===== src/rtl/pim_unit_arbiter.sv =====
// Rotating-priority arbiter sharing one pim_unit between NUM_REQ requesters.
// Issues a one-cycle trigger, waits for result_valid under a watchdog, and returns a one-hot response.
module pim_unit_arbiter #(
  parameter int NUM_REQ        = 4,
  parameter int TIMEOUT_CYCLES = 64,
  localparam int IDX_W         = $clog2(NUM_REQ)
) (
  input  logic               clk,
  input  logic               rst,
  input  logic [NUM_REQ-1:0] req_valid_i,
  output logic [NUM_REQ-1:0] req_ready_o,
  output logic [IDX_W-1:0]   grant_idx_o,
  output logic               grant_active_o,
  output logic               pim_valid_o,
  input  logic               pim_result_valid_i,
  output logic [NUM_REQ-1:0] resp_valid_o,
  output logic               resp_err_o,
  output logic               timeout_err_o,
  input  logic               err_clear_i
);

  localparam int CNT_W = $clog2(TIMEOUT_CYCLES) + 1;
  localparam logic [NUM_REQ-1:0] ONE_HOT0 = NUM_REQ'(1);
  localparam logic [CNT_W-1:0]   WAIT_LAST = CNT_W'(TIMEOUT_CYCLES - 1);
  localparam logic [IDX_W-1:0]   IDX_LAST  = IDX_W'(NUM_REQ - 1);

  typedef enum logic [1:0] {
    S_IDLE  = 2'd0,
    S_ISSUE = 2'd1,
    S_WAIT  = 2'd2,
    S_RESP  = 2'd3
  } state_e;

  state_e             state_q;
  logic [IDX_W-1:0]   rr_ptr_q;
  logic [IDX_W-1:0]   grant_idx_q;
  logic [CNT_W-1:0]   wait_cnt_q;
  logic [NUM_REQ-1:0] req_ready_q;
  logic [NUM_REQ-1:0] resp_valid_q;
  logic               grant_active_q;
  logic               pim_valid_q;
  logic               resp_err_q;
  logic               timeout_err_q;

  logic [IDX_W-1:0]   winner_idx;
  logic [IDX_W-1:0]   rr_ptr_d;
  logic               timeout_hit;

  // Scan from the farthest offset down so the requester closest to rr_ptr overwrites the rest.
  // NOTE: every always_comb output gets a default first, so no path leaves it unassigned (no latch).
  always_comb begin
    winner_idx = rr_ptr_q;
    for (int k = NUM_REQ - 1; k >= 0; k--) begin
      int j;
      j = int'(rr_ptr_q) + k;
      if (j >= NUM_REQ) j = j - NUM_REQ;
      if (req_valid_i[j]) winner_idx = IDX_W'(j);
    end
  end

  assign rr_ptr_d    = (grant_idx_q == IDX_LAST) ? '0 : grant_idx_q + 1'b1;
  assign timeout_hit = (wait_cnt_q == WAIT_LAST);

  // NOTE: sequential state uses non-blocking assignments only, so every register samples pre-edge values.
  always_ff @(posedge clk or posedge rst) begin
    if (rst) begin
      state_q        <= S_IDLE;
      rr_ptr_q       <= '0;
      grant_idx_q    <= '0;
      wait_cnt_q     <= '0;
      req_ready_q    <= '0;
      resp_valid_q   <= '0;
      grant_active_q <= 1'b0;
      pim_valid_q    <= 1'b0;
      resp_err_q     <= 1'b0;
      timeout_err_q  <= 1'b0;
    end else begin
      pim_valid_q  <= 1'b0;
      req_ready_q  <= '0;
      resp_valid_q <= '0;
      // A timeout detected below in the same cycle overrides this clear.
      if (err_clear_i) timeout_err_q <= 1'b0;

      case (state_q)
        S_IDLE: begin
          if (|req_valid_i) begin
            grant_idx_q    <= winner_idx;
            req_ready_q    <= ONE_HOT0 << winner_idx;
            pim_valid_q    <= 1'b1;
            grant_active_q <= 1'b1;
            state_q        <= S_ISSUE;
          end
        end
        S_ISSUE: begin
          wait_cnt_q <= '0;
          state_q    <= S_WAIT;
        end
        S_WAIT: begin
          if (pim_result_valid_i) begin
            resp_valid_q <= ONE_HOT0 << grant_idx_q;
            resp_err_q   <= 1'b0;
            state_q      <= S_RESP;
          end else if (timeout_hit) begin
            resp_valid_q  <= ONE_HOT0 << grant_idx_q;
            resp_err_q    <= 1'b1;
            timeout_err_q <= 1'b1;
            state_q       <= S_RESP;
          end else begin
            wait_cnt_q <= wait_cnt_q + 1'b1;
          end
        end
        S_RESP: begin
          resp_err_q     <= 1'b0;
          grant_active_q <= 1'b0;
          rr_ptr_q       <= rr_ptr_d;
          state_q        <= S_IDLE;
        end
        default: state_q <= S_IDLE;
      endcase
    end
  end

  assign req_ready_o    = req_ready_q;
  assign grant_idx_o    = grant_idx_q;
  assign grant_active_o = grant_active_q;
  assign pim_valid_o    = pim_valid_q;
  assign resp_valid_o   = resp_valid_q;
  assign resp_err_o     = resp_err_q;
  assign timeout_err_o  = timeout_err_q;

endmodule


===== config.mk =====
export PLATFORM = asap7
export DESIGN_NAME = pim_unit_arbiter
export DESIGN_NICKNAME = d
export VERILOG_FILES = /design/src/rtl/pim_unit_arbiter.sv
export SDC_FILE = /design/constraint.sdc
export NUM_CORES = 1
export LEC_CHECK = 0
export ABC_AREA = 1
export BUFFER_PORTS_ARGS = -buffer_cell BUFx2_ASAP7_75t_R
export CAP_MARGIN = 10
export CORE_MARGIN = 1.2
export CORE_UTILIZATION = 40
export CORNER = TC
export DETAILED_ROUTE_END_ITERATION = 10
export PLACE_DENSITY = 0.68
export SYNTH_ARGS = -nofsm -noshare
export SYNTH_HDL_FRONTEND = slang
export SYNTH_SLANG_ARGS = --single-unit

===== constraint.sdc =====
# times in ps, capacitances in fF
create_clock -name clk -period 340 [get_ports clk]
set_input_delay 68 -clock clk [delete_from_list [all_inputs] [get_ports clk]]
set_output_delay 68 -clock clk [all_outputs]
set_load 1 [all_outputs]

==> results by group, run 1 <==
Finish
  – Antenna Cells: 0
  – Area of the multi-input gates: 12.2 um^2
  – Fillcell total: between 300 and 400
  – Share of layout cells above drive strength 1: a little over a quarter
  – Util after Layout: 50.3%
  – Storage cell area: between 9 and 10 um^2
  – Area Growth Syn to Fin: 17.6%
  – Layout Nets: about 230

Drt
  – Antenna-violating nets left: 0
  – # DRC: 0
  – Total number of vias: around 1400
  – Vias per cell: 5.11
  – DRT iter0 DRCs: 30
  – First-pass detailed-route iteration total: 3
  – Wirelength per Cell: 1.19 um
  – Routed wire length: 325 um

Logic synthesis
  – Gate Count Post-Synth: around 170
  – Area of the mapped netlist: 23.7 um^2
  – Register area share after synthesis: around two fifths
  – Post-synth cell types: 26
  – Average size of a mapped cell: about 0.14 um^2
  – #FFs+latches synth: 25
  – Synth warn: 1

Critical path
  – CP max FO: 10
  – Reg2Reg Depth: 9
  – CP Capture Type: flop
  – CP top delay family: flip-flops
  – CP required: 376 ps
  – CP startpoint kind: flop
  – Worst path cell trace: BUFx3, XOR2x1, OAI21x1, NAND2x2, INVx3, OAI21x1, AOI21x1, NOR2x2, AND2x4
  – CP arrival: 331 ps
  – Most used cell, CP: OAI21x1
  – Buffers & Inverters on Critical Path: 2
  – Crit Path Class: flop to flop
  – WP depth: 9
  – CP peak stage delay: 68 ps
  – Critical path's slowest cell: DFFASRHQNx1

Power
  – Maximum VDD drop: 3960 uV
  – Design Power: 478 uW
  – Lkg Pwr: 17.3 nW
  – Pwr dens: 17100 mW/mm^2

Floorplan
  – Cell Rows: 27
  – DIE HEIGHT: 10.1 um
  – Initial Utilization: a little over two fifths
  – Die Wd: just over 10 um
  – Ports: 22
  – Die area: 102 um^2
  – Core region area: 55.5 um^2

Place
  – Port bufs: 21
  – Routability cong.: 0.522
  – DP Worst Slack: approximately 53 ps
  – DPL Wire Length: about 280 um

Clocking
  – Clock Latency Late Sink: 52 ps
  – Htree depth: 1
  – Post-CTS Resized: 0
  – # Post-CTS Setup Buffers: 0
  – Clock slew at reported path FFs: 48 ps
  – CTS tree: done
  – Total CTS buffers: 3
  – Clock sink count: 25
  – Root buf cell: BUFx2
  – Max clock buf depth: 2
  – Post-CTS Hold Buffers: 0

GRT
  – GRT Overall Usage: 4.51%
  – Vias in the first global route: 1388
  – Grt ovf: 0
  – First-pass GRT wire length: 595 um
  – Largest net degree at the start of global routing: 26

Run status
  – Status: finished, final reports clean

Timing
  – Final worst setup slack: about 46 ps
  – # setup viols final: 0
  – RSZ-0062 raised after global routing: no
  – Final Max Slew Viols: 0
  – Setup TNS: 0 ps
  – Worst Tran Pin Value: 207 ps
  – Final Hold Viols: 0
  – Final min period: 294 ps
  – Post-Route Skew: between 6 and 7 ps
  – Period utilization: 86.6%
  – Slew HR: between 30% and 40%
  – Max Freq: 3400 MHz

Min path
  – Hold Path Stages: 2
  – Min-Delay Path Class: input port to flop

Flow run
  – # Max-Cap Violations: 0
-- per-stage QoR --
step | cells | cell area (um^2) | hold WS, ps
after floorplan | 195 | 24.8 | 54.7
after global placement | 269 | 27.6 | 56.1
after detailed placement | 269 | 27.6 | 56.7
after CTS | 273 | 27.9 | 14.4
after global routing | 273 | 27.9 | 11.2
final | 273 | 27.9 | 15.6
-- cell type report --
class / count / area share [%]
repair buffers: 22 / 5.80
tie cells: 25 / 3.92
multi-input cells: 108 / 43.8
well taps: 54 / 5.64
inverters: 35 / 5.64
flip-flops and latches: 25 / 34.0
clock buffers: 3 / 0.784
clock inverters: 1 / 0.418
-- logic make-up after synthesis --
| logic type | Yosys count | share of synthesized area, % |
|---|---|---|
| compound gates | 34 | 16.0 |
| xor+xnor | 4 | 2.83 |
| buf+inv | 37 | 8.35 |
| flops | 25 | 39.9 |
| other cells | 1 | 0.184 |
| simple gates | 70 | 32.7 |
-- state kept, by name, summed over array words and instances, names as in the netlist --
register        count
pim_valid_o         1
resp_err_o          1
wait_cnt_q          7
timeout_err_o       1
grant_idx_o         2
grant_active_o      1
state_q             2
resp_valid_o        4
rr_ptr_q            2
req_ready_o         4
-- cells in the mapped netlist, drive strengths merged --
cell type	number	share of area (%)
AND2	7	3.3
AND4	1	0.43
AO21	7	2.6
AOI21	12	5.9
AOI211	1	0.74
BUF	2	1.7
DFFASRHQN	25	40
INV	35	6.6
NAND2	24	11
NAND3	2	1.4
NOR2	28	13
NOR3	3	2.0
OA21	1	0.43
OAI21	13	6.4
OR2	1	0.49
OR3	4	1.5
TIEHI	1	0.18
XNOR2	1	0.74
XOR2	3	2.1
-- metal layers --
layer / track usage, % / wire, um
M4: 1.45 / 28
M5: 2.13 / 12
M2: 10.0 / 133
M6: 0 / 0
M7: 0 / 0
M3: 8.50 / 151
-- where the power goes --
part	internal (mW)	total [mW]	switching (mW)
combinational	0.115	0.312	0.196
sequential	0.103	0.126	0.0232
clock	0.0114	0.0400	0.0286
-- final timing paths --
kind | start | to | slack (ps)
max in group asynchronous | rst | grant_idx_o[0]$_DFFE_PP0P_ | 241
hold / removal | err_clear_i | timeout_err_o$_DFF_PP0_ | 16
setup reg to reg | rr_ptr_q[0]$_DFFE_PP0P_ | req_ready_o[3]$_DFF_PP0_ | 46
min in group asynchronous | rst | resp_err_o$_DFFE_PP0P_ | 60
setup / recovery | rr_ptr_q[0]$_DFFE_PP0P_ | req_ready_o[3]$_DFF_PP0_ | 46
hold reg to reg | wait_cnt_q[4]$_DFFE_PP0P_ | wait_cnt_q[4]$_DFFE_PP0P_ | 54
-- placed cells by master (no fill, tap or decap), types with 2 or more instances in the layout --
cell type,netlist,routed
AND2x2,4,4
AOI21x1,12,12
NOR3x1,3,3
BUFx2,0,24
NOR2x2,10,10
AND2x4,3,3
OR3x1,4,4
DFFASRHQNx1,25,25
OAI21x1,13,13
NAND2x2,8,8
NAND3x1,2,2
XOR2x2,2,2
AO21x1,7,7
TIEHIx1,1,25
NOR2x1,18,18
NAND2x1,16,16
INVx1,33,33
Power figures use the tool's default switching activity.
==> run 2: changes to the inputs <==
--- a/config.mk
+++ b/config.mk
@@ -5,14 +5,13 @@
 export SDC_FILE = /design/constraint.sdc
 export NUM_CORES = 1
 export LEC_CHECK = 0
-export ABC_AREA = 1
+export ABC_AREA = 0
 export BUFFER_PORTS_ARGS = -buffer_cell BUFx2_ASAP7_75t_R
-export CAP_MARGIN = 10
 export CORE_MARGIN = 1.2
 export CORE_UTILIZATION = 40
 export CORNER = TC
 export DETAILED_ROUTE_END_ITERATION = 10
-export PLACE_DENSITY = 0.68
+export PLACE_DENSITY = 0.69
 export SYNTH_ARGS = -nofsm -noshare
 export SYNTH_HDL_FRONTEND = slang
 export SYNTH_SLANG_ARGS = --single-unit
==> run 2 against run 1 <==
Net effect: sequential share of layout area up 7.3 points; routed wire length down 2.2%; critical endpoint is now resp_valid_o[1]$_DFF_PP0_; clock power up 17%; critical path type unchanged; highest routed layer unchanged.
==> results by group, run 2 <==
Run status
  – Status: finished, final reports clean

Logic synthesis
  – Gate Count Post-Synth: 133 (-22%)
  – Synth warn: 1 (unchanged)
  – Top-count cell post-synth: INVx1
  – Area of the mapped netlist: 19.1 um^2 (-19%)
  – Synth top cells by count: INVx1, DFFASRHQNx1, AND3x1
  – Post-synth top area cell: DFFASRHQNx1
  – Post-synth cell types: 28 (+7.7%)
  – Top cell type's share of synthesized area: 49.5% (+9.6 points)
  – Average size of a mapped cell: 0.144 um^2 (+3.7%)
  – Register area share after synthesis: 49.5% (+9.6 points)
  – #FFs+latches synth: 25 (unchanged)
  – Main flop type after synthesis: DFFASRHQNx1
  – Async S/R FF share, synth: 100% (unchanged)
  – Largest cells by area after synthesis: DFFASRHQNx1, INVx1, AND3x1

Timing
  – Post-Route Skew: 4.25 ps (-2.28 ps)
  – Max Freq: 3600 MHz (+6.1%)
  – Worst Tran Pin Value: 207 ps (+0.403 ps)
  – RSZ-0062 raised after global routing: no
  – Final Max Slew Viols: 0 (unchanged)
  – Final Hold Viols: 0 (unchanged)
  – # setup viols final: 0 (unchanged)
  – Setup TNS: 0 ps (unchanged)
  – Slew HR: 35.3% (-0.13 points)
  – Period utilization: 81.7% (-5.0 points)
  – Final min period: 278 ps (-16.8 ps)

Finish
  – Antenna Cells: 0 (unchanged)
  – Post-route cell area: 22.9 um^2 (-18%)
  – Storage cell area: 9.48 um^2 (unchanged)
  – Largest register FFs: 7 (unchanged)
  – Final std cells w/o fill: 225 (-18%)
  – Commonest cells after routing, fill and taps aside: INVx1, DFFASRHQNx1, TIEHIx1
  – Layout Nets: 184 (-19%)
  – Util after Layout: 49.6% (-0.70 points)
  – Fillcell total: 235 (-28%)
  – Share of layout cells above drive strength 1: 26.9% (+0.83 points)
  – Largest Register: wait_cnt_q
  – Area Growth Syn to Fin: 19.9%
  – Area of the multi-input gates: 7.73 um^2 (-37%)
  – Most common cell after layout, fill and taps aside: INVx1

Clocking
  – # Post-CTS Setup Buffers: 0 (unchanged)
  – Root buf cell: BUFx2
  – CTS tree: done
  – Clock Latency Late Sink: 49 ps (-4 ps)
  – Total CTS buffers: 3 (unchanged)
  – Max clock buf depth: 2 (unchanged)
  – Clock slew at reported path FFs: 40 ps (-7 ps)
  – Post-CTS Hold Buffers: 0 (unchanged)
  – Clock sink count: 25 (unchanged)
  – Htree depth: 1 (unchanged)
  – Post-CTS Resized: 0 (unchanged)

GRT
  – GR Util M2: 9.94% (-0.11 points)
  – Largest net degree at the start of global routing: 26 (unchanged)
  – Grt ovf: 0 (unchanged)
  – Vias in the first global route: 1161 (-16%)
  – GRT Max-Usage Layer: M2
  – GRT Overall Usage: 4.64% (+0.13 points)
  – GR Util M4: 1.26% (-0.19 points)
  – Grt M3 use: 9.56% (+1.1 points)
  – First-pass GRT wire length: 527 um (-11%)

Critical path
  – Crit Path Class: flop to flop
  – Worst r2r dst: resp_valid_o[1]$_DFF_PP0_
  – Worst path cell trace: OR5x1, NOR3x1, OA211x2, AND3x1
  – Critical path's slowest cell: DFFASRHQNx1
  – CP arrival: 311 ps (-20 ps)
  – CP Capture Type: flop
  – CP peak stage delay: 92 ps (+24 ps)
  – Reg2reg start: wait_cnt_q[0]$_DFFE_PP0P_
  – CP required: 374 ps (-3 ps)
  – CP startpoint kind: flop
  – CP max FO: 8 (-2)
  – Buffers & Inverters on Critical Path: 0 (-2)
  – WP depth: 4 (-5)
  – Reg2Reg Depth: 4 (-5)
  – Setup slack, reg-to-reg: 62 ps (+17 ps)
  – CP top delay family: simple AND/OR/NAND/NOR gates

Floorplan
  – Ports: 22 (unchanged)
  – Die area: 86.8 um^2 (-15%)
  – Initial Utilization: 41.4% (-1.4 points)
  – Cell Rows: 25 (-7.4%)
  – Die Wd: 9.32 um (-7.8%)
  – DIE HEIGHT: 9.32 um (-7.8%)
  – Core region area: 46.3 um^2 (-17%)

Place
  – Routability cong.: 0.500 (-4.1%)
  – DPL Wire Length: 245 um (-14%)
  – Port bufs: 21 (unchanged)
  – Placed insts: 221 (-18%)
  – Placed Area: 22.5 um^2 (-18%)

Drt
  – DRT iter0 DRCs: 30 (unchanged)
  – First-pass detailed-route iteration total: 2 (-1)
  – Vias per cell: 5.68 (+11%)
  – # DRC: 0 (unchanged)
  – Wirelength per Cell: 1.41 um (+19%)
  – Antenna-violating nets left: 0 (unchanged)
  – Total number of vias: 1277 (-8.5%)
  – Routed wire length: 318 um (-2.2%)

Min path
  – Hold EP: timeout_err_o$_DFF_PP0_
  – Min-Delay Path Class: input port to flop
  – Hold Startpoint: err_clear_i
  – Hold Path Stages: 2 (unchanged)

Power
  – Design Power: 304 uW (-36%)
  – Maximum VDD drop: 3060 uV (-23%)
  – Lkg Pwr: 14.2 nW (-18%)
  – Pwr dens: 13200 mW/mm^2 (-23%)

Flow run
  – # Max-Cap Violations: 0 (unchanged)
## run 2: cell count changes after synthesis, sizes merged, moves of 2 or more
cell   change
NOR2      -24
NAND2     -19
AND3      +11
OAI21     -11
AOI21      -8
INV        -8
BUF        +5
OA21       +5
OA211      +5
AND2       -4
AO21       +3
OR3        +3
OR4        +3
OR5        +2
## run 2: worst register-to-register path: cells and delay by family (launching register included)
kind            cells  stage delay [ps]
compound gates      1               40
flops               1               92
simple gates        3              130
## run 2: cell families after synthesis
| family | count (synthesis) | share of synthesized area, % |
|---|---|---|
| buffers and inverters | 34 | 9.90 |
| other | 1 | 0.228 |
| flip-flops | 25 | 49.5 |
| AND/OR/NAND/NOR | 40 | 20.9 |
| AO/OA/AOI/OAI | 30 | 17.0 |
| XOR/XNOR | 3 | 2.51 |
## run 2: through the flow
stage	setup WS (ps)	hold slack [ps]
CTS	64.4	18.9
finish	62.4	19.6
floorplan	84.9	54.7
detailed placement	69.0	59.0
global route	56.5	17.1
global placement	73.3	58.7
## run 2: layout make-up
cell class,count,area share (%)
multi-input cells,73,33.7
tie cells,25,4.76
inverters,27,5.40
well taps,50,6.35
clock buffers,4,1.84
repair buffers,21,6.67
flip-flops and latches,25,41.3
## run 2: per-layer routing
metal	wire length (um)	up-vias
M7	0	-
M6	0	0
M5	15	0
M4	29	18
M3	160	81
M2	113	680
M1	-	498
## run 2: worst max-delay path by stage
stage | startpoint | to | slack (ps)
after global placement | wait_cnt_q[0]$_DFFE_PP0P_ | resp_valid_o[1]$_DFF_PP0_ | 73
after global routing | wait_cnt_q[1]$_DFFE_PP0P_ | resp_valid_o[1]$_DFF_PP0_ | 56
after CTS | wait_cnt_q[0]$_DFFE_PP0P_ | resp_valid_o[1]$_DFF_PP0_ | 64
after detailed placement | wait_cnt_q[0]$_DFFE_PP0P_ | resp_valid_o[1]$_DFF_PP0_ | 69
final | wait_cnt_q[0]$_DFFE_PP0P_ | resp_valid_o[1]$_DFF_PP0_ | 62
after floorplan | wait_cnt_q[1]$_DFFE_PP0P_ | resp_valid_o[0]$_DFF_PP0_ | 85
## run 2: power breakdown
part	internal, mW	total, mW	switching [mW]
Combinational	0.0656	0.126	0.0608
Sequential	0.0979	0.130	0.0325
Clock	0.0215	0.0467	0.0252
==> run 3: changes to the inputs <==
--- a/config.mk
+++ b/config.mk
@@ -11,7 +11,7 @@
 export CORE_UTILIZATION = 40
 export CORNER = TC
 export DETAILED_ROUTE_END_ITERATION = 10
-export PLACE_DENSITY = 0.69
+export PLACE_DENSITY = 0.71
 export SYNTH_ARGS = -nofsm -noshare
 export SYNTH_HDL_FRONTEND = slang
 export SYNTH_SLANG_ARGS = --single-unit
==> constraint.sdc (replaced) <==
# times in ps, capacitances in fF
create_clock -name clk -period 223 [get_ports clk]
set_input_delay 44.6 -clock clk [delete_from_list [all_inputs] [get_ports clk]]
set_output_delay 44.6 -clock clk [all_outputs]
set_load 1 [all_outputs]
==> run 3 against run 2 <==
Net effect: the flow now finishes with violations (negative setup slack); largest power group is now combinational logic; critical endpoint is now resp_valid_o[0]$_DFF_PP0_; routed wire length grew 6.3%; maximum frequency is 17% higher; total power grew 62%; clock skew increased by 0.68 ps; sequential cell count stayed put.
==> results by group, run 3 (synthesized netlist as in run 2, its figures left out) <==
Drt
  – # DRC: 0 (unchanged)
  – Antenna-violating nets left: 0 (unchanged)
  – Routed wire length: 338 um (+6.3%)
  – DRT iter0 DRCs: 14 (-53%)
  – First-pass detailed-route iteration total: 4 (+2)
  – Vias per cell: 5.53 (-2.6%)
  – Wirelength per Cell: 1.35 um (-4.3%)
  – Total number of vias: 1382 (+8.2%)

Critical path
  – CP top delay family: simple AND/OR/NAND/NOR gates
  – CP startpoint kind: flop
  – Setup crit start: wait_cnt_q[3]$_DFFE_PP0P_
  – CP arrival: 273 ps (-38 ps)
  – Crit Path Class: flop to flop
  – CP peak stage delay: 70 ps (-22 ps)
  – CP required: 259 ps (-115 ps)
  – CP max FO: 4 (-4)
  – Worst path cell trace: OR5x1, NOR3x1, OA211x2, AND3x1
  – Reg2reg start: wait_cnt_q[3]$_DFFE_PP0P_
  – Buffers & Inverters on Critical Path: 0 (unchanged)
  – CP Capture Type: flop
  – Critical path's slowest cell: DFFASRHQNx1

Clocking
  – Post-CTS Resized: 0 (unchanged)
  – CTS tree: done
  – Htree depth: 1 (unchanged)
  – Root buf cell: BUFx2
  – Clock slew at reported path FFs: 45 ps (+4 ps)
  – Clock sink count: 25 (unchanged)
  – Total CTS buffers: 3 (unchanged)
  – Max clock buf depth: 2 (unchanged)
  – Clock Latency Late Sink: 51 ps (+2 ps)

Floorplan
  – Die Wd: 9.32 um (unchanged)
  – Ports: 22 (unchanged)
  – Die area: 86.8 um^2 (unchanged)
  – DIE HEIGHT: 9.32 um (unchanged)
  – Core region area: 46.3 um^2 (unchanged)
  – Initial Utilization: 41.4% (unchanged)
  – Cell Rows: 25 (unchanged)

GRT
  – GRT Max-Usage Layer: M3
  – First-pass GRT wire length: 567 um (+7.6%)
  – Grt M3 use: 10.9% (+1.4 points)
  – GR Util M2: 10.2% (+0.23 points)
  – Largest net degree at the start of global routing: 26 (unchanged)
  – GRT Overall Usage: 4.98% (+0.33 points)
  – GR Util M4: 1.31% (+0.047 points)
  – Grt ovf: 0 (unchanged)
  – Vias in the first global route: 1332 (+15%)

Timing
  – Setup TNS: -104 ps (-104 ps)
  – RSZ-0062 raised after global routing: yes
  – Final Hold Viols: 0 (unchanged)
  – # setup viols final: 10 (+10)
  – Final worst setup slack: -14.5 ps (-76.9 ps)
  – Slew HR: 77.1% (+42 points)
  – Post-Route Skew: 4.93 ps (+0.675 ps)
  – Final Max Slew Viols: 0 (unchanged)
  – Worst Tran Pin Value: 73.3 ps (-134 ps)
  – Hold slack: 7.56 ps (-12.1 ps)
  – Max Freq: 4210 MHz (+17%)
  – Period utilization: 107% (+25 points)
  – Final min period: 238 ps (-40.1 ps)

Flow run
  – # Max-Cap Violations: 0 (unchanged)

Finish
  – Area Growth Syn to Fin: 30.6%
  – Util after Layout: 54.0% (+4.4 points)
  – Commonest cells after routing, fill and taps aside: INVx1, BUFx2, DFFASRHQNx1, TIEHIx1, BUFx3
  – Share of layout cells above drive strength 1: 36.0% (+9.1 points)
  – Largest Register: wait_cnt_q
  – Layout Nets: 209 (+14%)
  – Antenna Cells: 0 (unchanged)
  – Largest register FFs: 7 (unchanged)
  – Most common cell after layout, fill and taps aside: INVx1
  – Fillcell total: 245 (+4.3%)

Min path
  – Hold Startpoint: err_clear_i
  – Min-Delay Path Class: input port to flop

Place
  – Routability cong.: 0.495 (-1.1%)
  – DPL Wire Length: 274 um (+12%)
  – Port bufs: 21 (unchanged)

Power
  – Maximum VDD drop: 4410 uV (+44%)
  – Lkg Pwr: 17.6 nW (+24%)
  – Pwr dens: 19600 mW/mm^2 (+49%)
  – Design Power: 491 uW (+62%)

Run status
  – Violated checks: negative setup slack
  – Status: finished with violations
-- run 3: area by class of cell --
class / count / area [um^2] / share of cell area, %
clock inverter: 1 / 0.0875 / 0.350
inverter: 27 / 1.24 / 4.96
sequential: 25 / 9.48 / 37.9
clock buffer: 3 / 0.219 / 0.875
multi-input combinational: 73 / 7.73 / 30.9
tap: 50 / 1.46 / 5.83
timing repair buffer: 46 / 3.70 / 14.8
tie: 25 / 1.09 / 4.37
-- run 3: timing repair --
action                     CTS  global route
hold buffers                 1             0
setup buffers                4             1
setup endpoints to repair   10            12
pin swaps                    3             6
hold endpoints to repair     1             0
-- run 3: worst register-to-register path, stage by stage (launching register included) --
cell	delay [ps]
DFFASRHQNx1	70
OR5x1	61
NOR3x1	26
OA211x2	39
AND3x1	26
-- run 3: final timing paths --
| path | endpoint | slack, ps | cells after the start |
|---|---|---|---|
| setup reg to reg | resp_valid_o[0]$_DFF_PP0_ | -15 | 4 |
| hold / removal | timeout_err_o$_DFF_PP0_ | 8 | 3 |
| min in group asynchronous | state_q[1]$_DFFE_PP0P_ | 14 | 3 |
| max in group asynchronous | rr_ptr_q[1]$_DFFE_PP0P_ | 182 | 3 |
| setup / recovery | resp_valid_o[0]$_DFF_PP0_ | -15 | 4 |
| hold reg to reg | timeout_err_o$_DFF_PP0_ | 55 | 1 |
-- run 3: report_power, final --
group | switching [mW] | internal (mW)
sequential | 0.0227 | 0.149
clock | 0.0422 | 0.0163
combinational | 0.129 | 0.132
-- run 3: per-stage QoR --
stage          instance area [um^2]  cells  worst slack, ps
2_1_floorplan                  20.2    157            -30.5
3_5_place_dp                   24.2    240            -10.8
4_1_cts                        24.9    249            -12.8
5_1_grt                        25.0    250            -23.3
3_3_place_gp                   24.2    240            -5.17
6_report                       25.0    250            -14.5
-- run 3: metal layers --
layer / wire length, um / part of all wire (%) / vias to the layer above
M7: 0 / 0 / -
M6: 0 / 0 / 0
M5: 11 / 3.3 / 0
M4: 25 / 7.4 / 15
M3: 177 / 52 / 74
M2: 123 / 36 / 746
M1: - / - / 547
